===== src/rtl/pbox_context_sequencer.sv =====
// Steps a loadable context program into one predication box; conditional jumps use the box's same-cycle predicate.
// Loads are held off (ready low) while a program runs.
module pbox_context_sequencer #(
  parameter int CONTEXT_WIDTH = 16,
  parameter int ADDR_WIDTH    = 6,
  parameter int CNT_WIDTH     = 16
) (
  input  logic                                CLK_I,
  input  logic                                RST_I,
  input  logic                                LOAD_VALID_I,
  output logic                                LOAD_READY_O,
  input  logic [ADDR_WIDTH-1:0]               LOAD_ADDR_I,
  input  logic [CONTEXT_WIDTH+ADDR_WIDTH+1:0] LOAD_DATA_I,
  input  logic                                START_I,
  input  logic [ADDR_WIDTH-1:0]               START_ADDR_I,
  input  logic                                ABORT_I,
  input  logic                                STALL_I,
  input  logic                                PBOX_COMB_I,
  output logic [CONTEXT_WIDTH-1:0]            CONTEXT_O,
  output logic                                EN_O,
  output logic [ADDR_WIDTH-1:0]               PC_O,
  output logic                                BUSY_O,
  output logic                                DONE_O,
  output logic [CNT_WIDTH-1:0]                CYCLE_CNT_O
);

  localparam int ENTRY_W = CONTEXT_WIDTH + ADDR_WIDTH + 2;
  localparam int DEPTH   = 2**ADDR_WIDTH;

  typedef enum logic [1:0] {S_IDLE, S_RUN, S_DONE} state_t;

  state_t                  r_state;
  state_t                  w_next_state;
  logic [ENTRY_W-1:0]      r_mem [DEPTH];
  logic [ADDR_WIDTH-1:0]   r_pc;
  logic [CNT_WIDTH-1:0]    r_cnt;

  logic [ENTRY_W-1:0]       w_entry;
  logic                     w_halt;
  logic                     w_branch;
  logic [ADDR_WIDTH-1:0]    w_target;
  logic [CONTEXT_WIDTH-1:0] w_ctx;
  logic                     w_load_fire;
  logic                     w_start;
  logic                     w_exec;

  // Entry layout: {halt, branch, target, context}
  assign w_entry  = r_mem[r_pc];
  assign w_halt   = w_entry[ENTRY_W-1];
  assign w_branch = w_entry[ENTRY_W-2];
  assign w_target = w_entry[CONTEXT_WIDTH +: ADDR_WIDTH];
  assign w_ctx    = w_entry[CONTEXT_WIDTH-1:0];

  assign w_load_fire = LOAD_VALID_I && (r_state != S_RUN);
  assign w_start     = START_I && !ABORT_I && (r_state != S_RUN);
  assign w_exec      = (r_state == S_RUN) && !STALL_I && !ABORT_I;

  // Memory is deliberately outside reset so programs survive RST_I.
  always_ff @(posedge CLK_I) begin
    if (w_load_fire) begin
      r_mem[LOAD_ADDR_I] <= LOAD_DATA_I;
    end
  end

  always_ff @(posedge CLK_I) begin
    if (RST_I) begin
      r_state <= S_IDLE;
    end else begin
      r_state <= w_next_state;
    end
  end

  always_comb begin
    w_next_state = r_state;
    if (ABORT_I) begin
      w_next_state = S_IDLE;
    end else begin
      case (r_state)
        S_IDLE, S_DONE: if (START_I) w_next_state = S_RUN;
        S_RUN:          if (!STALL_I && w_halt) w_next_state = S_DONE;
        default:        w_next_state = S_IDLE;
      endcase
    end
  end

  always_comb begin
    LOAD_READY_O = 1'b1;
    BUSY_O       = 1'b0;
    DONE_O       = 1'b0;
    EN_O         = 1'b0;
    CONTEXT_O    = '0;
    case (r_state)
      S_RUN: begin
        LOAD_READY_O = 1'b0;
        BUSY_O       = 1'b1;
        EN_O         = !STALL_I;
        CONTEXT_O    = w_ctx;
      end
      S_DONE:  DONE_O = 1'b1;
      default: ;
    endcase
  end

  // Halt keeps PC on the halting entry; the halt cycle itself is counted.
  always_ff @(posedge CLK_I) begin
    if (RST_I) begin
      r_pc  <= '0;
      r_cnt <= '0;
    end else if (w_start) begin
      r_pc  <= START_ADDR_I;
      r_cnt <= '0;
    end else if (w_exec) begin
      if (r_cnt != '1) begin
        r_cnt <= r_cnt + CNT_WIDTH'(1);
      end
      if (!w_halt) begin
        r_pc <= (w_branch && PBOX_COMB_I) ? w_target : r_pc + ADDR_WIDTH'(1);
      end
    end
  end

  assign PC_O        = r_pc;
  assign CYCLE_CNT_O = r_cnt;

endmodule


===== config.mk =====
export PLATFORM = asap7
export DESIGN_NAME = pbox_context_sequencer
export DESIGN_NICKNAME = d
export VERILOG_FILES = /design/src/rtl/pbox_context_sequencer.sv
export SDC_FILE = /design/constraint.sdc
export NUM_CORES = 1
export LEC_CHECK = 0
export BUFFER_PORTS_ARGS = -buffer_cell BUFx4_ASAP7_75t_R
export CAP_MARGIN = 30
export CORE_MARGIN = 2
export CORE_UTILIZATION = 55
export CORNER = BC
export DETAILED_ROUTE_END_ITERATION = 7
export HOLD_SLACK_MARGIN = 3.0
export PLACE_DENSITY = 0.78
export SYNTH_ARGS = -nofsm -noshare
export SYNTH_HDL_FRONTEND = slang
export SYNTH_SLANG_ARGS = --single-unit
export TNS_END_PERCENT = 1

===== constraint.sdc =====
# times in ps, capacitances in fF
create_clock -name CLK_I -period 310 [get_ports CLK_I]
set_clock_uncertainty 15 [all_clocks]
set_input_delay 62 -clock CLK_I [delete_from_list [all_inputs] [get_ports CLK_I]]
set_output_delay 62 -clock CLK_I [all_outputs]
set_load 5 [all_outputs]

==> out/qor.tcl, run 1 <==
set qor(run_status) {finished, violations left}
set qor(violations) {setup timing}
set qor(antenna_left) 0
set qor(io-pin-count) 85
set qor(longest_individual_stage_delay_on_the_worst_path_ps) 60
set qor(yosysWarnings) 1
set qor(cts.clk_slew.worst_paths_ps) 28
set qor(detail_route.wirelength_mm) 24.5
set qor(fin_nets) 8547
set qor(hold_path_class) {in -> reg}
set qor(reg2reg_depth) 10
set qor(ys_top_cells_by_area) {DFFHQNx1_ASAP7_75t_R (43%), AO21x1_ASAP7_75t_R (14%), NOR2x1_ASAP7_75t_R (13%), OA211x2_ASAP7_75t_R (7.6%), NAND2x1_ASAP7_75t_R (6.0%)}
set qor(die_footprint_um2) 2300
set qor(cts_num_sinks) 1566
set qor(rsz0062_at_grt) {yes}
set qor(arrival_worst_endpoint_ps) 366
set qor(slew_headroom_pct) 25.7
set qor(filler_cell_count) 9160
set qor(tritoncts.num_buffers) 79
set qor(synth-main-ff-cell) {DFFHQNx1_ASAP7_75t_R}
set qor(hold_viol) 0
set qor(m4WireLength_mm) 3.24
set qor(synth_area_per_cell_um2) 0.123
set qor(cell_taking_the_most_area_after_synthesis) {DFFHQNx1_ASAP7_75t_R}
set qor(timing.critical_path.slowest_stage_cell) {DFFHQNx3_ASAP7_75t_R}
set qor(area.growth.synth_to_final_pct) 6.51
set qor(post_layout_nonfiller_instances) 8970
set qor(route.layer.m2.wl_mm) 8.76
set qor(setup-violations-final) 30
set qor(cts_tree) {done}
set qor(post-route-drc-count) 0
set qor(ys_seq_elements) 1566
set qor(routedWlPerCell_um) 2.74
set qor(detailed_place.area_um2) 1080
set qor(count_of_unique_library_cells_instantiated_by_yosys) 38
set qor(grt_pass1_wl_mm) 36.5
set qor(tightestPinTransition_ps) 238
set qor(timing_worst_setup_path_type) {reg -> out}
set qor(report.final.slew_viol_count) 0
set qor(die_height_um) 47.9
set qor(grt_use_total_pct) 12.3
set qor(vdd.ir_drop.worst_uv) 8650
set qor(drive_above_1_share_pct) 19.6
set qor(fp-row-count) 162
set qor(dr_wl_m3_mm) 12.0
set qor(fin_area_um2) 1130
set qor(rr_endpoint) {PC_O[0]$_SDFFE_PP0P_}
set qor(worstPathMaxFanout) 25
set qor(drtIter0Drc) 2048
set qor(clock_insertion_delay_at_the_later_pin_of_the_skew_report_ps) 83
set qor(cts.root.buffer_cell) {BUFx16f_ASAP7_75t_R}
set qor(grt.overflow.total) 0
set qor(regToRegSetupSlack_ps) -51
set qor(pwr_density_cell_nw_per_um2) 21000
set qor(timing.critical_path.cells) {BUFx12f -> BUFx12f -> BUFx6f -> OA211x2 -> OR3x1 -> AND3x1 -> OR3x1 -> AND3x1 -> OA21x2 -> BUFx4}
set qor(chipWidth_um) 47.9
set qor(layout_worst_path_cycle_share_pct) 143
set qor(layout_setup_ws_ps) -133
set qor(cts_buffer_depth) 3
set qor(core_um2) 1920
set qor(antenna_cells_inserted) 0
set qor(end_kind) {primary output}
set qor(total_power_mw) 23.8
set qor(via_count) 73500
set qor(initial_utilization_pct) 55.3
set qor(dpl.cell_count) 8789
set qor(count_of_buffers_inserted_at_the_top_level_ports) 84
set qor(grt_pass1_vias) 64900
set qor(cells_after_synthesis) 8641
set qor(synth_async_sr_flop_share_pct) 0
set qor(post_synth_instance_area_um2) 1060
set qor(synth.yosys.seq_area_share_pct) 43.0
set qor(yosys.area.top_type_share_pct) 43.0
set qor(worstPathRequired_ps) 233
set qor(drv.max_cap_violation_count) 0
set qor(dp_hpwl_mm) 16.2
set qor(p_leak_nw) 740
set qor(setup.worst_path.end) {CONTEXT_O[11]}
set qor(critPathLaunchType) {register}
set qor(fin_crit_ps) 443
set qor(synth_fp_nets) 8684
set qor(preCtsSetupSlack_ps) -57.4
set qor(drt_first_pass_iters) 6
set qor(drt-vias-per-instance) 8.20
set qor(htree_levels) 3
set qor(grt_max_degree) 65
set qor(max_freq_mhz) 2260
set qor(finalWeightedCongestion) 0.589
## per-layer routing
metal | up-vias | global-route usage, %
M6 | 2 | 0
M1 | 28100 | -
M7 | - | 0
M3 | 4947 | 25.7
M5 | 10 | 1.78
M2 | 40100 | 29.7
M4 | 320 | 2.46
## critical path, delay by kind of cell (launching register included)
family,cells,cell delay [ps]
AO/OA/AOI/OAI,2,49
flip-flops,1,60
buffers and inverters,4,85
AND/OR/NAND/NOR,4,69
## what timing repair did
item | in CTS | in global routing
resized for setup | 70 | 23
setup buffers | 5 | 3
hold buffers | 29 | 0
cloned | 2 | 1
endpoints found under the hold margin | 65 | 0
setup endpoints to repair | 31 | 35
pin swaps | 5 | 10
## Yosys cell counts, types with 28 or more instances
cell type and number:
OA21x2_ASAP7_75t_R 70, BUFx2_ASAP7_75t_R 782, AO21x1_ASAP7_75t_R 1663, AND3x1_ASAP7_75t_R 191, NAND2x1_ASAP7_75t_R 724, INVx1_ASAP7_75t_R 698, OAI21x1_ASAP7_75t_R 33, BUFx3_ASAP7_75t_R 40
AND2x2_ASAP7_75t_R 95, OR2x2_ASAP7_75t_R 28, NOR2x1_ASAP7_75t_R 1578, DFFHQNx1_ASAP7_75t_R 1566, OR3x1_ASAP7_75t_R 364, OA211x2_ASAP7_75t_R 689
## layout make-up
cell class / count / area [µm²] / area share (%)
timing repair buffer: 610 / 72.3 / 6.40
clock buffer: 127 / 43.6 / 3.86
inverter: 700 / 30.9 / 2.73
clock inverter: 14 / 1.97 / 0.174
multi-input combinational: 5546 / 513 / 45.4
tap: 406 / 11.8 / 1.05
timing repair inverter: 1 / 0.0875 / 0.00774
sequential: 1566 / 457 / 40.4
## report_power, final
| part | switching, mW | internal [mW] |
|---|---|---|
| clock network | 2.76 | 4.20 |
| registers | 1.20 | 10.1 |
| logic | 2.27 | 3.29 |
| total | 6.23 | 17.5 |
## sequential cells by signal, summed over array words and instances (netlist names), named ones only
signal	flops
CYCLE_CNT_O	16
PC_O	6
r_state	2
r_mem	1536
## worst min path at each step
stage | cells after the start | slack, ps | from | endpoint
final | 2 | 10 | LOAD_DATA_I[9] | r_mem[52][9]$_DFFE_PP_
after CTS | 5 | 3 | RST_I | r_state[1]$_SDFFE_PP0P_
after global routing | 2 | 8 | LOAD_DATA_I[9] | r_mem[54][9]$_DFFE_PP_
after floorplan | 1 | 22 | CYCLE_CNT_O[15]$_SDFFE_PP0P_ | CYCLE_CNT_O[15]$_SDFFE_PP0P_
after detailed placement | 1 | 26 | CYCLE_CNT_O[15]$_SDFFE_PP0P_ | CYCLE_CNT_O[15]$_SDFFE_PP0P_
after global placement | 1 | 25 | CYCLE_CNT_O[15]$_SDFFE_PP0P_ | CYCLE_CNT_O[15]$_SDFFE_PP0P_
## placed cells by master, fill, tap and decap left out, types with 4 or more instances in the layout
| cell | count |
|---|---|
| AND2x2_ASAP7_75t_R | 94 |
| AND3x1_ASAP7_75t_R | 190 |
| AND4x1_ASAP7_75t_R | 5 |
| AND5x1_ASAP7_75t_R | 10 |
| AO21x1_ASAP7_75t_R | 1662 |
| AO22x1_ASAP7_75t_R | 11 |
| AO32x1_ASAP7_75t_R | 6 |
| AO33x2_ASAP7_75t_R | 15 |
| AOI211x1_ASAP7_75t_R | 6 |
| AOI21x1_ASAP7_75t_R | 11 |
| BUFx12_ASAP7_75t_R | 10 |
| BUFx12f_ASAP7_75t_R | 34 |
| BUFx16f_ASAP7_75t_R | 9 |
| BUFx2_ASAP7_75t_R | 40 |
| BUFx24_ASAP7_75t_R | 85 |
| BUFx3_ASAP7_75t_R | 270 |
| BUFx4_ASAP7_75t_R | 78 |
| BUFx4f_ASAP7_75t_R | 25 |
| BUFx6f_ASAP7_75t_R | 185 |
| DFFHQNx1_ASAP7_75t_R | 1560 |
| INVx1_ASAP7_75t_R | 693 |
| INVx3_ASAP7_75t_R | 4 |
| INVx4_ASAP7_75t_R | 4 |
| NAND2x1_ASAP7_75t_R | 723 |
| NOR2x1_ASAP7_75t_R | 1576 |
| OA211x2_ASAP7_75t_R | 689 |
| OA21x2_ASAP7_75t_R | 70 |
| OAI21x1_ASAP7_75t_R | 33 |
| OR2x2_ASAP7_75t_R | 28 |
| OR3x1_ASAP7_75t_R | 364 |
| OR4x1_ASAP7_75t_R | 14 |
| OR5x1_ASAP7_75t_R | 8 |
| XNOR2x2_ASAP7_75t_R | 6 |
## metrics by stage
step / TNS, ps / hold slack (ps) / util [%]
after floorplan: -204 / 22.2 / -
after global placement: -1326 / 24.9 / 56.1
after detailed placement: -1374 / 25.6 / 56.1
after CTS: -2626 / 3.02 / 58.8
after global routing: -2889 / 8.07 / 58.9
final: -2657 / 10.2 / 58.9
## cell families (layout without fill, tap and decap cells)
family,after synthesis,count (layout),share of synthesized area (%)
simple gates,3022,3022,25.0
xor+xnor,7,7,0.106
flops,1566,1566,43.0
buf+inv,1529,1452,8.68
compound gates,2517,2517,23.2
Power figures use the tool's default switching activity.
==> run 2, diff against run 1 <==
--- a/config.mk
+++ b/config.mk
@@ -12,7 +12,8 @@
 export CORNER = BC
 export DETAILED_ROUTE_END_ITERATION = 7
 export HOLD_SLACK_MARGIN = 3.0
-export PLACE_DENSITY = 0.78
+export MAX_ROUTING_LAYER = M5
+export PLACE_DENSITY = 0.8
 export SYNTH_ARGS = -nofsm -noshare
 export SYNTH_HDL_FRONTEND = slang
 export SYNTH_SLANG_ARGS = --single-unit
==> run 2 against run 1 <==
The flow still finishes with violations (setup timing). Critical path depth stayed put. Sequential cell count did not move. Clock power decreased by 0.9%. Core utilization fell by 0.37 points. Register-to-register slack worse by 18 ps. Die area stayed put. Hold slack better by 1.7 ps. Sequential share of layout area increased by 0.25 points.
==> out/qor.tcl, run 2 (same netlist as run 1, synthesis figures left out) <==
set qor(run_status) {finished, violations left}
set qor(violations) {setup timing}
set qor(cts_num_sinks) 1566 ;# unchanged
set qor(dpl.cell_count) 8751 ;# -0.43%
set qor(drtIter0Drc) 2239 ;# +9.3%
set qor(vdd.ir_drop.worst_uv) 10400 ;# +20%
set qor(dp_hpwl_mm) 15.9 ;# -1.7%
set qor(multi_input_area_um2) 513 ;# about the same
set qor(initial_utilization_pct) 55.3 ;# unchanged
set qor(timing_worst_setup_path_type) {reg -> out}
set qor(rsz0062_at_grt) {yes}
set qor(detail_route.wirelength_mm) 24.5 ;# -0.28%
set qor(post-route-drc-count) 0 ;# unchanged
set qor(pwr_density_cell_nw_per_um2) 21100 ;# +0.43%
set qor(cts_buffer_depth) 3 ;# unchanged
set qor(final_util_pct) 58.6 ;# -0.37 points
set qor(drt-vias-per-instance) 8.13 ;# -0.86%
set qor(route.layer.m2.wl_mm) 8.47 ;# -3.3%
set qor(m4WireLength_mm) 3.29 ;# +1.6%
set qor(filler_cell_count) 8978 ;# -2.0%
set qor(io-pin-count) 85 ;# unchanged
set qor(tritoncts.num_buffers) 79 ;# unchanged
set qor(finalWeightedCongestion) 0.663 ;# +12%
set qor(worstPathMaxFanout) 34 ;# +36%
set qor(grt_max_degree) 65 ;# unchanged
set qor(layout_setup_ws_ps) -145 ;# -12.3 ps
set qor(fp-row-count) 162 ;# unchanged
set qor(layout_common_cells) {AO21x1_ASAP7_75t_R (1663), NOR2x1_ASAP7_75t_R (1577), DFFHQNx1_ASAP7_75t_R (1561), NAND2x1_ASAP7_75t_R (723), INVx1_ASAP7_75t_R (694)}
set qor(grt_pass1_wl_mm) 36.4 ;# about the same
set qor(layout.area.seq_um2) 457 ;# about the same
set qor(die_height_um) 47.9 ;# unchanged
set qor(slew_headroom_pct) 22.3 ;# -3.4 points
set qor(cts.clk_slew.worst_paths_ps) 18 ;# -10 ps
set qor(arrival_worst_endpoint_ps) 378 ;# +12 ps
set qor(report.final.slew_viol_count) 0 ;# unchanged
set qor(area.growth.synth_to_final_pct) 5.84
set qor(antenna_left) 0 ;# unchanged
set qor(routedWlPerCell_um) 2.74 ;# +0.18%
set qor(htree_levels) 3 ;# unchanged
set qor(preCtsSetupSlack_ps) -59.9 ;# -2.50 ps
set qor(cts_tree) {done}
set qor(core_um2) 1920 ;# unchanged
set qor(hold_viol) 0 ;# unchanged
set qor(drv.max_cap_violation_count) 0 ;# unchanged
set qor(max_freq_mhz) 2200 ;# -2.7%
set qor(p_leak_nw) 730 ;# -1.3%
set qor(worst_hold_slack_ps) 11.9 ;# +1.74 ps
set qor(most_common_cell_after_layout_fill_and_taps_aside) {AO21x1_ASAP7_75t_R}
set qor(drt_first_pass_iters) 6 ;# unchanged
set qor(top_register) {r_mem}
set qor(antenna_cells_inserted) 0 ;# unchanged
set qor(chipWidth_um) 47.9 ;# unchanged
set qor(hold_path_class) {in -> reg}
set qor(tightestPinTransition_ps) 248 ;# +10.8 ps
set qor(total_power_mw) 23.7 ;# -0.20%
set qor(setup-violations-final) 31 ;# +3.3%
set qor(drive_above_1_share_pct) 19.3 ;# -0.34 points
set qor(grt_use_total_pct) 16.0 ;# +3.7 points
set qor(grt.overflow.total) 0 ;# unchanged
set qor(cts.root.buffer_cell) {BUFx16f_ASAP7_75t_R}
set qor(fin_nets) 8503 ;# -0.51%
set qor(largest_register_ff_count) 1536 ;# unchanged
set qor(grt_pass1_vias) 64900 ;# -0.091%
set qor(worstPathRequired_ps) 233 ;# about the same
set qor(end_kind) {primary output}
set qor(via_count) 72600 ;# -1.3%
set qor(count_of_buffers_inserted_at_the_top_level_ports) 84 ;# unchanged
set qor(dr_wl_m3_mm) 12.0 ;# +0.11%
set qor(post_layout_nonfiller_instances) 8929 ;# -0.46%
set qor(fin_crit_ps) 455 ;# +12.3 ps
set qor(die_footprint_um2) 2300 ;# unchanged
set qor(layout_worst_path_cycle_share_pct) 147 ;# +4.0 points
set qor(critPathLaunchType) {register}
set qor(clock_insertion_delay_at_the_later_pin_of_the_skew_report_ps) 80 ;# -3 ps
-- run 2: cell types whose count changed in the layout (fill, tap and decap cells not counted), sizes merged --
cell  previous run  this run
BUF            737       697
INV            713       712
-- run 2: where the power goes --
part | switching, mW | internal (mW) | leakage (nW)
sequential | 1.20 | 10.1 | 220
clock | 2.75 | 4.15 | 45.2
combinational | 2.28 | 3.28 | 465
total | 6.24 | 17.5 | 730
-- run 2: repair_timing --
action | CTS | global route
setup buffers | 4 | 0
gates cloned | 4 | 1
gates resized for setup | 74 | 9
hold endpoints to repair | 45 | 0
setup endpoints to repair | 31 | 31
pin swaps | 13 | 0
hold buffers | 26 | 0
-- run 2: cell type report --
class	instances	share of cell area, %
sequential	1566	40.7
tap	406	1.05
timing repair buffer	567	5.85
multi-input combinational	5546	45.7
inverter	700	2.74
clock buffer	130	3.86
clock inverter	14	0.167
-- run 2: routing by layer --
layer,part of all wire (%),global-route usage [%],up-vias
M6,0,-,0
M4,13,3.12,359
M1,-,-,28000
M3,49,25.8,4779
M7,0,-,-
M5,2.7,2.30,0
M2,35,28.4,39400
-- run 2: final timing paths --
path                                      from                      endpoint  slack (ps)  cells after the start
hold / removal                 LOAD_DATA_I[20]       r_mem[48][20]$_DFFE_PP_          12                      2
setup / recovery                      register                  CONTEXT_O[7]        -145                     10
setup reg to reg                      register          PC_O[0]$_SDFFE_PP0P_         -69                     14
hold reg to reg   CYCLE_CNT_O[15]$_SDFFE_PP0P_  CYCLE_CNT_O[15]$_SDFFE_PP0P_          24                      1
-- run 2: worst max-delay path, stage by stage, from the launching register on --
cell and delay, ps:
DFFHQNx3_ASAP7_75t_R 55, BUFx6f_ASAP7_75t_R 21, BUFx10_ASAP7_75t_R 24, BUFx24_ASAP7_75t_R 35, OA211x2_ASAP7_75t_R 28, OR3x1_ASAP7_75t_R 21, AND3x1_ASAP7_75t_R 12, OR3x1_ASAP7_75t_R 21
AND3x1_ASAP7_75t_R 13, OA21x2_ASAP7_75t_R 16, BUFx4_ASAP7_75t_R 21
-- run 2: stage by stage --
stage,TNS [ps],cell area [µm²]
2_1_floorplan,-204,1070
3_3_place_gp,-1170,1070
3_5_place_dp,-1195,1070
4_1_cts,-2943,1120
5_1_grt,-3247,1120
6_report,-3019,1120
